## config.mk

```make
export PLATFORM = ihp-sg13g2
export DESIGN_NAME = rob_commit_ctrl_flat
export DESIGN_NICKNAME = d
export VERILOG_FILES = /design/src/rtl/rob_pkg.sv /design/src/rtl/rob_commit_ctrl_if.sv /design/src/rtl/rob_ret_scan.sv /design/src/rtl/rob_commit_ctrl.sv /design/src/flat_wrapper.sv
export SDC_FILE = /design/constraint.sdc
export NUM_CORES = 1
export LEC_CHECK = 0
export ABC_AREA = 0
export BUFFER_PORTS_ARGS = -buffer_cell sg13g2_buf_4
export CORE_UTILIZATION = 50
export CTS_CLUSTER_DIAMETER = 150
export DETAILED_ROUTE_END_ITERATION = 8
export PLACE_DENSITY = 0.82
export SLEW_MARGIN = 20
export SYNTH_ARGS = -nofsm -noshare
export SYNTH_HDL_FRONTEND = slang
export SYNTH_SLANG_ARGS = --single-unit
```

## constraint.sdc

```tcl
create_clock -name i_clk -period 1.8 [get_ports i_clk]
set_input_delay 0.18 -clock i_clk [delete_from_list [all_inputs] [get_ports i_clk]]
set_output_delay 0.18 -clock i_clk [all_outputs]
set_load 0.1 [all_outputs]
```

## src/rtl/rob_pkg.sv

```systemverilog
// Shared parameters, index/count types and pointer arithmetic for the ROB commit controller.
package rob_pkg;

  localparam int ROB_DEPTH = 16;
  localparam int IDX_W     = 4;
  localparam int DISP_W    = 4;
  localparam int CMPL_W    = 6;
  localparam int RET_W     = 4;

  typedef logic [IDX_W-1:0] rob_idx_t;
  typedef logic [IDX_W:0]   rob_cnt_t;

  // Advances a ring pointer by count. The carry out of IDX_W bits is dropped,
  // so the pointer wraps modulo ROB_DEPTH.
  function automatic rob_idx_t rob_wrap_add(rob_idx_t base, rob_cnt_t count);
    return base + count[IDX_W-1:0];
  endfunction

endpackage

```

## src/rtl/rob_commit_ctrl_if.sv

```systemverilog
// Dispatch / completion / retire bundle between the ROB sequencer and its neighbours.
interface rob_commit_ctrl_if;
  import rob_pkg::*;

  logic                      i_flush;
  logic [2:0]                i_disp_count;
  logic                      o_disp_stall;
  rob_idx_t                  o_disp_base;
  rob_cnt_t                  o_free_slots;
  logic [CMPL_W-1:0]         i_cmpl_en;
  logic [CMPL_W*IDX_W-1:0]   i_cmpl_idx;
  logic [2:0]                o_ret_count;
  rob_idx_t                  o_ret_base;
  logic                      i_ret_ready;
  logic                      o_empty;
  logic                      o_full;
  logic                      o_err;

  // Pipeline side: drives dispatch, completion, retire-ready and flush.
  modport master (
    output i_flush, i_disp_count, i_cmpl_en, i_cmpl_idx, i_ret_ready,
    input  o_disp_stall, o_disp_base, o_free_slots, o_ret_count, o_ret_base,
           o_empty, o_full, o_err
  );

  // ROB sequencer side.
  modport slave (
    input  i_flush, i_disp_count, i_cmpl_en, i_cmpl_idx, i_ret_ready,
    output o_disp_stall, o_disp_base, o_free_slots, o_ret_count, o_ret_base,
           o_empty, o_full, o_err
  );
endinterface

```

## src/rtl/rob_ret_scan.sv

```systemverilog
// Retire scan: length of the run of ready (valid & done) entries starting at head,
// walking the ring modulo ROB_DEPTH and capped at RET_W. Purely combinational.
module rob_ret_scan
  import rob_pkg::*;
(
  input  rob_idx_t             head_i,
  input  logic [ROB_DEPTH-1:0] ready_i,
  output logic [2:0]           count_o
);

  // Walk the head-rotated vector; the run stops at the first entry not ready.
  always_comb begin : scan_comb
    logic run;
    // NOTE: every combinational output gets a default before any branch, otherwise a latch is inferred.
    count_o = '0;
    run     = 1'b1;
    for (int k = 0; k < RET_W; k++) begin
      run = run & ready_i[rob_wrap_add(head_i, rob_cnt_t'(k))];
      if (run) count_o = count_o + 3'd1;
    end
  end

endmodule

```

## src/rtl/rob_commit_ctrl.sv

```systemverilog
// ROB pointer and status sequencer: head/tail pointers, per-entry valid/done bits,
// occupancy, dispatch admission, completion marking and in-order retirement.
module rob_commit_ctrl
  import rob_pkg::*;
(
  input  logic             i_clk,
  input  logic             i_rst,
  rob_commit_ctrl_if.slave bus
);

  rob_idx_t             head_q, head_d;
  rob_idx_t             tail_q, tail_d;
  rob_cnt_t             occ_q, occ_d;
  logic [ROB_DEPTH-1:0] valid_q, valid_d;
  logic [ROB_DEPTH-1:0] done_q, done_d;
  logic                 err_q, err_d;

  rob_cnt_t   disp_cnt;
  rob_cnt_t   free_slots;
  logic [2:0] ret_count;
  logic       disp_stall;
  logic       disp_fire;
  logic       ret_fire;

  // Group sizes above DISP_W are treated as an empty group.
  assign disp_cnt   = (bus.i_disp_count > 3'(DISP_W)) ? '0 : rob_cnt_t'(bus.i_disp_count);
  // Space is judged on pre-edge occupancy; a same-cycle retire does not help.
  assign free_slots = rob_cnt_t'(ROB_DEPTH) - occ_q;
  assign disp_stall = disp_cnt > free_slots;
  assign disp_fire  = (disp_cnt != '0) && !disp_stall && !bus.i_flush;
  assign ret_fire   = bus.i_ret_ready && (ret_count != '0) && !bus.i_flush;

  rob_ret_scan u_ret_scan (
    .head_i  (head_q),
    .ready_i (valid_q & done_q),
    .count_o (ret_count)
  );

  // Next state: flush wipes everything; otherwise completion, then retire, then dispatch.
  // Retire clears after completion so a late duplicate completion cannot leave a stale done bit.
  always_comb begin : next_state_comb
    rob_idx_t idx;
    idx     = '0;
    head_d  = head_q;
    tail_d  = tail_q;
    occ_d   = occ_q;
    valid_d = valid_q;
    done_d  = done_q;
    err_d   = err_q;
    if (bus.i_flush) begin
      head_d  = '0;
      tail_d  = '0;
      occ_d   = '0;
      valid_d = '0;
      done_d  = '0;
    end else begin
      // Completion is judged against pre-edge valid, so a slot allocated this edge flags an error.
      for (int p = 0; p < CMPL_W; p++) begin
        if (bus.i_cmpl_en[p]) begin
          idx = bus.i_cmpl_idx[IDX_W*p +: IDX_W];
          if (valid_q[idx]) done_d[idx] = 1'b1;
          else              err_d       = 1'b1;
        end
      end
      if (ret_fire) begin
        for (int k = 0; k < RET_W; k++) begin
          if (3'(k) < ret_count) begin
            idx          = rob_wrap_add(head_q, rob_cnt_t'(k));
            valid_d[idx] = 1'b0;
            done_d[idx]  = 1'b0;
          end
        end
        head_d = rob_wrap_add(head_q, rob_cnt_t'(ret_count));
      end
      if (disp_fire) begin
        for (int k = 0; k < DISP_W; k++) begin
          if (rob_cnt_t'(k) < disp_cnt) begin
            idx          = rob_wrap_add(tail_q, rob_cnt_t'(k));
            valid_d[idx] = 1'b1;
            done_d[idx]  = 1'b0;
          end
        end
        tail_d = rob_wrap_add(tail_q, disp_cnt);
      end
      occ_d = occ_q + (disp_fire ? disp_cnt : '0) - (ret_fire ? rob_cnt_t'(ret_count) : '0);
    end
  end

  // State registers with synchronous reset; the error flag survives flush.
  always_ff @(posedge i_clk) begin
    if (i_rst) begin
      // NOTE: the valid/done arrays are status flags, not payload storage, so they must be reset.
      head_q  <= '0;
      tail_q  <= '0;
      occ_q   <= '0;
      valid_q <= '0;
      done_q  <= '0;
      err_q   <= 1'b0;
    end else begin
      // NOTE: non-blocking assignments here so every register samples pre-edge values.
      head_q  <= head_d;
      tail_q  <= tail_d;
      occ_q   <= occ_d;
      valid_q <= valid_d;
      done_q  <= done_d;
      err_q   <= err_d;
    end
  end

  assign bus.o_disp_stall = disp_stall;
  assign bus.o_disp_base  = tail_q;
  assign bus.o_free_slots = free_slots;
  assign bus.o_ret_count  = ret_count;
  assign bus.o_ret_base   = head_q;
  assign bus.o_empty      = (occ_q == '0);
  assign bus.o_full       = (occ_q == rob_cnt_t'(ROB_DEPTH));
  assign bus.o_err        = err_q;

endmodule

```

## src/flat_wrapper.sv

```systemverilog
// flat-port wrapper written by rule: the top's interface ports become plain ports
module rob_commit_ctrl_flat import rob_pkg::*;
  (i_clk, i_rst, bus_i_flush, bus_i_disp_count, bus_i_cmpl_en, bus_i_cmpl_idx, bus_i_ret_ready, bus_o_disp_stall, bus_o_disp_base, bus_o_free_slots, bus_o_ret_count, bus_o_ret_base, bus_o_empty, bus_o_full, bus_o_err);
  rob_commit_ctrl_if bus_i ();
  input  logic i_clk;
  input  logic i_rst;
  input wire logic [$bits(bus_i.i_flush)-1:0] bus_i_flush;
  input wire logic [$bits(bus_i.i_disp_count)-1:0] bus_i_disp_count;
  input wire logic [$bits(bus_i.i_cmpl_en)-1:0] bus_i_cmpl_en;
  input wire logic [$bits(bus_i.i_cmpl_idx)-1:0] bus_i_cmpl_idx;
  input wire logic [$bits(bus_i.i_ret_ready)-1:0] bus_i_ret_ready;
  output wire logic [$bits(bus_i.o_disp_stall)-1:0] bus_o_disp_stall;
  output wire logic [$bits(bus_i.o_disp_base)-1:0] bus_o_disp_base;
  output wire logic [$bits(bus_i.o_free_slots)-1:0] bus_o_free_slots;
  output wire logic [$bits(bus_i.o_ret_count)-1:0] bus_o_ret_count;
  output wire logic [$bits(bus_i.o_ret_base)-1:0] bus_o_ret_base;
  output wire logic [$bits(bus_i.o_empty)-1:0] bus_o_empty;
  output wire logic [$bits(bus_i.o_full)-1:0] bus_o_full;
  output wire logic [$bits(bus_i.o_err)-1:0] bus_o_err;
  assign bus_i.i_flush = bus_i_flush;
  assign bus_i.i_disp_count = bus_i_disp_count;
  assign bus_i.i_cmpl_en = bus_i_cmpl_en;
  assign bus_i.i_cmpl_idx = bus_i_cmpl_idx;
  assign bus_i.i_ret_ready = bus_i_ret_ready;
  assign bus_o_disp_stall = bus_i.o_disp_stall;
  assign bus_o_disp_base = bus_i.o_disp_base;
  assign bus_o_free_slots = bus_i.o_free_slots;
  assign bus_o_ret_count = bus_i.o_ret_count;
  assign bus_o_ret_base = bus_i.o_ret_base;
  assign bus_o_empty = bus_i.o_empty;
  assign bus_o_full = bus_i.o_full;
  assign bus_o_err = bus_i.o_err;
  rob_commit_ctrl u_core (.i_clk(i_clk), .i_rst(i_rst), .bus(bus_i));
endmodule
```

# Word level (Yosys, flattened, before mapping)
# Index checks and enable logic that the tools add are counted.
[totals]
regBits = 46
input_bits = 37
output_inout_bits = 20
elab_cells = 249
[classes]
addsub = 14
n_lt_le_gt_ge = 38
eq_ne = 1
muxes = 132
bitwise = 34
n_reduce_logical = 24
[op_table]
columns = ["cell", "n"]
rows = [
  ["$mux W16", 64],
  ["$and A16 B16 Y16", 13],
  ["$or A16 B16 Y16", 10],
  ["$not A16 Y16", 8],
  ["$lt A4 B5 Y1 const B", 14],
  ["$demux W1 S4", 14],
  ["$ge A4 B1 Y1 const B", 14],
  ["$bmux W1 S4", 10],
  ["$mux W1", 38],
  ["$logic_and A1 B1 Y1", 18],
  ["$add A4 B2 Y4 const B", 4],
  ["$mux W3", 4],
  ["$lt A1 B5 Y1 const A", 2],
  ["$lt A2 B5 Y1 const A", 2],
  ["$add A4 B1 Y4 const B", 2],
  ["$add A3 B1 Y3 const B", 2],
  ["$lt A1 B3 Y1 const A", 2],
  ["$lt A2 B3 Y1 const A", 2],
  ["$add A5 B5 Y5", 1],
  ["$eq A5 B5 Y1 const B", 1],
  ["$gt A5 B5 Y1", 1],
  ["$logic_not A5 Y1", 1],
  ["$mux W5", 1],
  ["$reduce_bool A5 Y1", 1],
  ["11 further kinds", 14],
]

# Logic depth before layout (Yosys ltp)
# Gate-level depths: netlist (run 1).
[logic_depth]
ltp_word = 59
ltp_mapped = 16
mapped_depth_nobuf = 11

# By module
# From an unflattened synthesis (run 1), not the netlist that was laid out.
[hier_totals]
hier_cells = 793
area_unflattened_um2 = 10433.6
[by_module_without_submodules]
columns = ["mod", "n_inst", "cells_each", "area_per_inst_um2", "seq_area_each_um2"]
rows = [
  ["rob_commit_ctrl", 1, 727, 9232.5, 2253.5],
  ["rob_ret_scan", 1, 66, 1201.1, 0.0],
]

# Least setup slack after synthesis (run 1)
# No wires, ideal clock.
[synth_timing]
kind = "register to register"
startpoint = "register u_core.head_q[0] (netlist: u_core.bus.o_ret_base[0])"
endpoint = "register u_core.head_q[1] (netlist: u_core.bus.o_ret_base[1])"
setup_ps = 122
arrival_time_ps = 2561
slack_ps = -884
path_stages_with_launch = 14
cell_sequence = "dfrbpq_1 > buf_8 > buf_4 > mux4_1 > a221oi_1 > nand3_1 > buf_4 > a21o_1 > buf_4 > nor2_1 > xnor2_1 > nor2_1 > xnor2_1 > nor2_1"
[synth_via]
elab_chain_len = 12
[synth_lines]
columns = ["element", "line", "source"]
rows = [
  ["start, declared", "rob_commit_ctrl.sv:11", "rob_idx_t head_q, head_d;"],
  ["start signal, assigned", "rob_commit_ctrl.sv:93", "head_q <= '0;"],
  ["start signal, assigned", "rob_commit_ctrl.sv:101", "head_q <= head_d;"],
  ["$add A4 B1 Y4 / $bmux W1 S4 (equally long branches)", "rob_pkg.sv:16, rob_ret_scan.sv:18", ""],
  ["$bmux W1 S4 / $mux W1 (equally long branches)", "rob_ret_scan.sv:18", "run = run & ready_i[rob_wrap_add(head_i, rob_cnt_t'(k))];"],
  ["$mux W1, on equally long branches", "rob_ret_scan.sv:18, rob_ret_scan.sv:19", ""],
  ["$and A1 B1 Y1 / $add A1 B1 Y2 (equally long branches)", "rob_ret_scan.sv:18, rob_ret_scan.sv:19", ""],
  ["$mux W2", "rob_ret_scan.sv:19", "if (run) count_o = count_o + 3'd1;"],
  ["$add A3 B1 Y3", "rob_ret_scan.sv:19", ""],
  ["$mux W3", "rob_ret_scan.sv:19", ""],
  ["$add A3 B1 Y3", "rob_ret_scan.sv:19", ""],
  ["$mux W3 *", "rob_ret_scan.sv:19", ""],
  ["via bus_o_ret_count[1]", "flat_wrapper.sv:15", "output wire logic [$bits(bus_i.o_ret_count)-1:0] bus_o_ret_count;"],
  ["branches (longest 3 deep; another with $add A4 B3 Y4)", "-", ""],
]
# Mark *: on every way through the listed nets, which the timed path passes. The select of a mux whose other input is x is not followed.
# A chain may end at the register's enable or synchronous reset.

# Final worst setup path (run 1)
[layout_timing]
startpoint = "register u_core.head_q[2] (netlist: u_core.bus.o_ret_base[2])"
endpoint = "register u_core.occ_q[3]"
[layout_via]
elab_chain_len = 14
[layout_lines]
columns = ["element", "line", "source"]
rows = [
  ["$add A4 B1 Y4 / $bmux W1 S4 (equally long branches)", "rob_pkg.sv:16, rob_ret_scan.sv:18", ""],
  ["$bmux W1 S4 / $mux W1 (equally long branches)", "rob_ret_scan.sv:18", ""],
  ["$mux W1, on equally long branches", "rob_ret_scan.sv:18, rob_ret_scan.sv:19", ""],
  ["$and A1 B1 Y1 / $add A1 B1 Y2 (equally long branches)", "rob_ret_scan.sv:18, rob_ret_scan.sv:19", ""],
  ["$mux W2", "rob_ret_scan.sv:19", ""],
  ["$add A3 B1 Y3", "rob_ret_scan.sv:19", ""],
  ["$mux W3", "rob_ret_scan.sv:19", ""],
  ["$add A3 B1 Y3", "rob_ret_scan.sv:19", ""],
  ["$mux W3 *", "rob_ret_scan.sv:19", ""],
  ["$reduce_bool A3 Y1", "rob_commit_ctrl.sv:31", "assign ret_fire = bus.i_ret_ready && (ret_count != '0) && !bus.i_flush;"],
  ["$logic_and A1 B1 Y1 (2 in series)", "rob_commit_ctrl.sv:31", ""],
  ["$mux W3 *", "rob_commit_ctrl.sv:85", "occ_d = occ_q + (disp_fire ? disp_cnt : '0) - (ret_fire ? rob_cnt_t'(ret_count) : '0);"],
  ["$sub A5 B5 Y5 *", "rob_commit_ctrl.sv:85", ""],
  ["end signal, assigned", "rob_commit_ctrl.sv:95", "occ_q <= '0;"],
  ["end signal, assigned", "rob_commit_ctrl.sv:103", "occ_q <= occ_d;"],
  ["end, declared", "rob_commit_ctrl.sv:13", "rob_cnt_t occ_q, occ_d;"],
]
# Every way passes the cells marked *; elsewhere a longest branch is shown, timed or not. The select of a mux whose other input is x is not followed.

==> out/qor.csv, run 1 <==
stage,metric,value,unit
run_status,outcome,"complete, but fails checks",
run_status,violations,negative setup slack,
sta,relSlewSlack,85.4,%
place,routabilityCongestion,0.593,
synthesis,synth_top_area_cell,dfrbpq_1,
detailed_routing,dr.first_iter.drc_count,785,
detailed_routing,wl_per_cell,26.6,um
power_and_ir_drop,p_leak,545,nW
synthesis,synth_ff_type,dfrbpq_1,
floorplan,nWellTaps,0,
setup_path,cp.arrival,2.18,ns
synthesis,avgSynthCellArea,12.6,um2
power_and_ir_drop,power_density,193,nW/um2
detailed_routing,wl_metal3,12.9,mm
setup_path,r2r_setup_slack,-0.32,ns
detailed_routing,routed-wl-metal4,3.85,mm
synthesis,synth_cells,850,
clocking,root_buffer,buf_8,
setup_path,required,1.86,ns
synthesis,yosysUniqueCellTypes,38,
cells_and_area,layout.nets,1155,
sta,fin_tns_setup,-8.59,ns
clocking,clkTransAtPathRegs,0.03,ns
floorplan,die_width,182,um
synthesis,synth_top_area_share,21.0,%
cells_and_area,fin_area,13400,um2
global_routing,antenna_found_initial,0,
global_routing,track_usage,12.0,%
sta,slew_viol_final,0,
detailed_routing,first_pass_iters,5,
cells_and_area,area_delta_synth_final,24.3,%
global_routing,grt_start_max_net_pins,9,
place,place_area,12700,um2
sta,fmax,472,MHz
cells_and_area,drive_gt1_share,15.0,%
sta,fin_crit_sh,118,%
setup_path,cp-end-kind,flop,
floorplan,fp-row-count,38,
sta,post-route-min-period,2.12,ns
sta,hold_viol,0,
synthesis,yosys_warnings,1,
synthesis,syn_area,10700,um2
sta,finalWorstSetupSlack,-0.319,ns
detailed_routing,drcViolationCount,0,
place,hpwlAfterDp,24.1,mm
clocking,worstSkewPairLatency,0.18,ns
sta,rsz0062_at_grt,true,
clocking,cts_tree,done,
flow_run,max-cap-violations,0,
floorplan,die-area,33000,um2
clocking,cts_hold_buf,0,
min_path,hp-class,input pin to flop,
clocking,numCtsBuffers,9,
sta,tightest_slew,0.366,ns
floorplan,core,21000,um2
power_and_ir_drop,p_total,2.59,mW
detailed_routing,vias,7373,
detailed_routing,wl,29.8,mm
detailed_routing,vias_per_cell,6.57,
global_routing,grt_overflow,0,
synthesis,yosysMostFrequentCell,nor2_1,
floorplan,start_util,51.3,%
floorplan,io_pins,57,
place,port-buffer-count,56,
synthesis,ys_seq_area_share,21.0,%
global_routing,grt_pass1_wl,45.9,mm
floorplan,dieHeight,182,um
detailed_routing,ant_nets,0,
synthesis,ys_ff_latch,46,
sta,finalSetupViolations,44,
sta,drv_fanout,0,
setup_path,crit_fanout,7,
setup_path,crit_type,flop to flop,
cells_and_area,antenna_cells,0,
clocking,clk_path_buf_depth,2,
cells_and_area,fill_cells,1131,
clocking,htreeDepth,3,
synthesis,synthTopCellsByCount,"nor2_1, nand2_1, o21ai_1",
detailed_routing,wl_metal2,12.9,mm
power_and_ir_drop,ir_drop,6.36,mV
global_routing,grt_pass1_vias,6908,
setup_path,cp-start-kind,flop,
synthesis,yosys-top-cells-area,"dfrbpq_1, mux4_1, nor2_1",
sta,fin_skew,0.00376,ns
clocking,cts_sinks,46,
==> sequential cells by signal (all words and copies together), names as in the netlist <==
register                cells
u_core.occ_q                5
u_core.bus.o_ret_base       4
u_core.bus.o_disp_base      4
u_core.valid_q             16
u_core.bus.o_err            1
u_core.done_q              16
==> what timing repair did <==
item | CTS | global route
setup buffers | 13 | 13
resized for setup | 34 | 27
pin swaps | 18 | 26
setup endpoints to repair | 44 | 46
==> critical path, stage by stage (launching register included) <==
cell      delay [ns]
dfrbpq_2        0.25
mux4_1          0.27
a221oi_1        0.24
buf_2           0.15
nand4_1         0.11
buf_1           0.10
a21o_1          0.11
o21ai_1         0.13
a21o_1          0.16
mux2_1          0.18
a21oi_2         0.07
nand3b_1        0.10
mux2_1          0.15
==> cells in the final DEF, fill, tap and decap left out, types with 15 or more instances in the layout <==
| cell | n |
|---|---|
| a21oi_1 | 48 |
| a22oi_1 | 29 |
| and2_1 | 22 |
| buf_1 | 211 |
| buf_2 | 38 |
| buf_4 | 56 |
| buf_8 | 17 |
| dfrbpq_1 | 42 |
| inv_1 | 30 |
| mux4_1 | 31 |
| nand2_1 | 77 |
| nand2b_1 | 25 |
| nand3_1 | 48 |
| nand3b_1 | 16 |
| nand4_1 | 15 |
| nor2_1 | 84 |
| nor2b_1 | 36 |
| nor3_1 | 27 |
| nor4_1 | 18 |
| o21ai_1 | 65 |
| or2_1 | 17 |
| tiehi | 46 |
| xnor2_1 | 18 |
==> metrics by stage <==
| stage | hold WS, ns | utilization [%] | setup WS [ns] | cells |
|---|---|---|---|---|
| after floorplan | 0.236 | - | -0.286 | 895 |
| after CTS | 0.121 | 62.8 | -0.242 | 1112 |
| after detailed placement | 0.310 | 60.4 | -0.322 | 1084 |
| after global routing | 0.116 | 63.8 | -0.406 | 1123 |
| after global placement | 0.314 | 60.4 | -0.192 | 1084 |
| final | 0.135 | 63.8 | -0.319 | 1123 |
==> final timing paths <==
path                                          startpoint          endpoint  cells after the start
worst max-delay path            u_core.bus.o_ret_base[2]   u_core.occ_q[3]                     12
worst min-delay path                               i_rst  u_core.bus.o_err                      2
worst max register to register  u_core.bus.o_ret_base[2]   u_core.occ_q[3]                     12
worst min register to register          u_core.bus.o_err  u_core.bus.o_err                      2
==> power by group <==
group	internal, mW	switching [mW]
logic	0.210	0.264
registers	1.40	0.00900
clock network	0.403	0.302
total	2.01	0.575
==> final cells by class <==
class	instances	area (um2)	share of cell area, %
Timing Repair Buffer	308	2840	21.3
Inverter	32	185	1.38
Clock inverter	2	10.9	0.0815
Tie cell	46	334	2.50
Multi-Input combinational cell	675	7480	56.0
Clock buffer	14	249	1.86
Sequential cell	46	2260	16.9
==> kinds of logic (layout without fill, tap and decap cells) <==
group           count (synthesis)  count (layout)  share of synthesized area [%]
compound gates                176             176                           16.5
xor+xnor                       19              19                           2.57
flops                          46              46                           21.0
buf+inv                       128             356                           11.2
other cells                     1              46                         0.0675
simple gates                  444             444                           36.9
mux                            36              36                           11.8
==> routing by layer <==
layer	global-route usage (%)	vias to the layer above	share of wire (%)
Metal1	-	3542	-
Metal2	29.2	3258	43
Metal3	18.2	545	43
Metal4	1.95	28	13
Metal5	0	-	0.50
Note: power is estimated with default switching activity, not from simulation.
==> inputs of run 2 (changes only) <==
- REMOVE_ABC_BUFFERS: not set -> 1
==> run 2 against run 1 <==
The flow still finishes with violations (negative setup slack). Largest cell class unchanged. Highest routed layer unchanged. Clock power fell by 5.1%. Utilization rose by 2.7 points. Critical path depth grew 2. Routed wire length is 5.9% higher. Critical path type unchanged. Worst setup slack worse by 0.076 ns. First-iteration DRC count fell by 10%. Register-to-register slack got worse by 0.08 ns. Flip-flop and latch count unchanged. Hold slack lost 0.0051 ns. Combinational power is essentially flat. Via count grew 4.0%.
==> out/qor.csv, run 2 (synthesized netlist as in run 1, its figures left out) <==
stage,metric,value,unit
floorplan,nWellTaps,0,
sta,rsz0062_at_grt,true,
cells_and_area,mostFrequentLayoutCell,buf_1,
cells_and_area,layout.nets,1179,
setup_path,cp-end-kind,flop,
global_routing,grt_overflow,0,
cells_and_area,fin_util,66.4,%
clocking,clk_path_buf_depth,2,
place,place_area,12700,um2
run_status,outcome,"complete, but fails checks",
setup_path,crit_type,flop to flop,
floorplan,die-area,33000,um2
setup_path,crit_path_frequent_cell,buf_1,
cells_and_area,instances_no_fill,1142,
power_and_ir_drop,power_density,183,nW/um2
sta,tightest_slew,0.377,ns
place,placedCellCount,1086,
sta,finalSetupViolations,44,
clocking,htreeDepth,3,
clocking,worstSkewPairLatency,0.18,ns
floorplan,die_width,182,um
global_routing,grt_pass1_vias,7059,
detailed_routing,wl_per_cell,27.6,um
sta,slew_viol_final,0,
cells_and_area,final_cell_mix,"buf_1, nand2_1, nor2_1, o21ai_1, buf_4",
min_path,hold_start,i_rst,
detailed_routing,drcViolationCount,0,
clocking,cts_sinks,46,
setup_path,required,1.87,ns
floorplan,core,21000,um2
place,port-buffer-count,56,
floorplan,io_pins,57,
power_and_ir_drop,p_leak,524,nW
cells_and_area,antenna_cells,0,
global_routing,track_usage,12.2,%
run_status,violations,negative setup slack,
setup_path,r2r_setup_slack,-0.39,ns
cells_and_area,reg.largest.list,"u_core.done_q: 16 flops, u_core.valid_q: 16 flops, u_core.occ_q: 5 flops",
detailed_routing,vias,7666,
cells_and_area,area_delta_synth_final,29.6,%
min_path,holdPathEnd,u_core.bus.o_err,
setup_path,cp_slowest_cell,mux4_1,
detailed_routing,vias_per_cell,6.71,
clocking,root_buffer,buf_8,
detailed_routing,wl,31.6,mm
global_routing,grt_pass1_wl,46.8,mm
sta,finalWorstSetupSlack,-0.395,ns
setup_path,cp_cell_sequence,buf_2 -> mux4_1 -> a21o_1 -> a21o_1 -> buf_1 -> a22oi_1 -> buf_1 -> o21ai_1 -> buf_1 -> a21oi_2 -> nor3_2 -> o21ai_1 -> nand3b_1 -> mux2_1,
clocking,cts_hold_buf,0,
cells_and_area,drive_gt1_share,18.7,%
cells_and_area,fin_area,13900,um2
setup_path,max_stage_delay,0.25,ns
global_routing,antenna_found_initial,0,
global_routing,grt_util_metal4,1.23,%
global_routing,grtUsagemetal2,31.1,%
clocking,cts_tree,done,
global_routing,grt_most_used_layer,Metal2,
setup_path,reg2reg_from,u_core.bus.o_ret_base[0],
setup_path,reg2reg_to,u_core.occ_q[3],
min_path,hold_depth,2,
detailed_routing,dr.first_iter.drc_count,703,
setup_path,r2r_cells,14,
place,hpwlAfterDp,24.0,mm
sta,fmax,456,MHz
sta,drv_fanout,0,
power_and_ir_drop,ir_drop,5.78,mV
sta,relSlewSlack,85.0,%
sta,hold_viol,0,
detailed_routing,ant_nets,0,
detailed_routing,first_pass_iters,5,
floorplan,dieHeight,182,um
floorplan,start_util,51.3,%
setup_path,cp-start-kind,flop,
clocking,clkTransAtPathRegs,0.03,ns
flow_run,max-cap-violations,0,
global_routing,grt_start_max_net_pins,9,
place,routabilityCongestion,0.586,
min_path,hp-class,input pin to flop,
sta,fin_skew,0.00599,ns
setup_path,crit_fanout,6,
clocking,numCtsBuffers,9,
sta,post-route-min-period,2.19,ns
sta,fin_crit_sh,122,%
global_routing,grtUsagemetal3,18.3,%
setup_path,cp.arrival,2.26,ns
floorplan,fp-row-count,38,
cells_and_area,fill_cells,1072,
## run 2: cell count changes in the layout (fill, tap and decap cells not counted), moves of 5 or more
| cell | delta |
|---|---|
| nor2_2 | +10 |
| nor3_1 | -5 |
| a21oi_2 | +7 |
| nor3_2 | +5 |
| a21oi_1 | -7 |
| nor2_1 | -10 |
| buf_8 | +14 |
## run 2: how the worst max path moves through the flow
| stage | from | end | slack [ns] | depth (start not counted) |
|---|---|---|---|---|
| 2_1_floorplan | u_core.bus.o_ret_base[2] | u_core.occ_q[3] | -1.35 | 10 |
| 3_3_place_gp | u_core.bus.o_ret_base[0] | u_core.occ_q[4] | -0.32 | 14 |
| 3_5_place_dp | u_core.bus.o_ret_base[2] | u_core.occ_q[3] | -0.38 | 13 |
| 4_1_cts | u_core.bus.o_ret_base[0] | u_core.occ_q[3] | -0.22 | 16 |
| 5_1_grt | u_core.bus.o_ret_base[0] | u_core.occ_q[3] | -0.47 | 14 |
| 6_report | u_core.bus.o_ret_base[0] | u_core.occ_q[3] | -0.39 | 14 |
## run 2: routing by layer
layer,share of wire [%],wire length [um],vias up
Metal5,0.14,45,-
Metal4,14,4320,8
Metal3,42,13200,616
Metal2,44,14000,3450
Metal1,-,-,3592
## run 2: timing repair
item | in CTS | in global routing
resized for setup | 74 | 59
pin swaps | 53 | 37
endpoints found under the setup margin | 44 | 46
setup buffers | 26 | 21
## run 2: per-stage QoR
step                setup WS, ns  TNS, ns  total power [mW]  hold slack, ns
floorplan                  -1.35   -38.89              1.70           0.236
global placement          -0.317    -6.18              1.87           0.303
detailed placement        -0.385    -9.39              1.88           0.312
CTS                       -0.220    -3.92              2.54           0.119
global route              -0.470   -14.12              2.63           0.113
finish                    -0.395    -10.0              2.55           0.130
## run 2: area by class of cell
class	count	area, um2	area share (%)
tie	46	334	2.40
sequential	46	2260	16.3
clock buffer	9	212	1.52
clock inverter	2	10.9	0.0782
multi-input combinational	675	7630	54.8
inverter	32	191	1.37
timing repair buffer	332	3280	23.6
## run 2: critical path, delay by kind of cell (launching register included)
family                 cells  cell delay, ns
AND/OR/NAND/NOR            2            0.20
buffers and inverters      4            0.42
flip-flops                 1            0.23
multiplexers               2            0.40
AO/OA/AOI/OAI              6            0.81
## run 2: power breakdown
part | switching, mW | internal [mW]
Combinational | 0.268 | 0.207
Clock | 0.298 | 0.371
Sequential | 0.00733 | 1.40
Total | 0.573 | 1.98
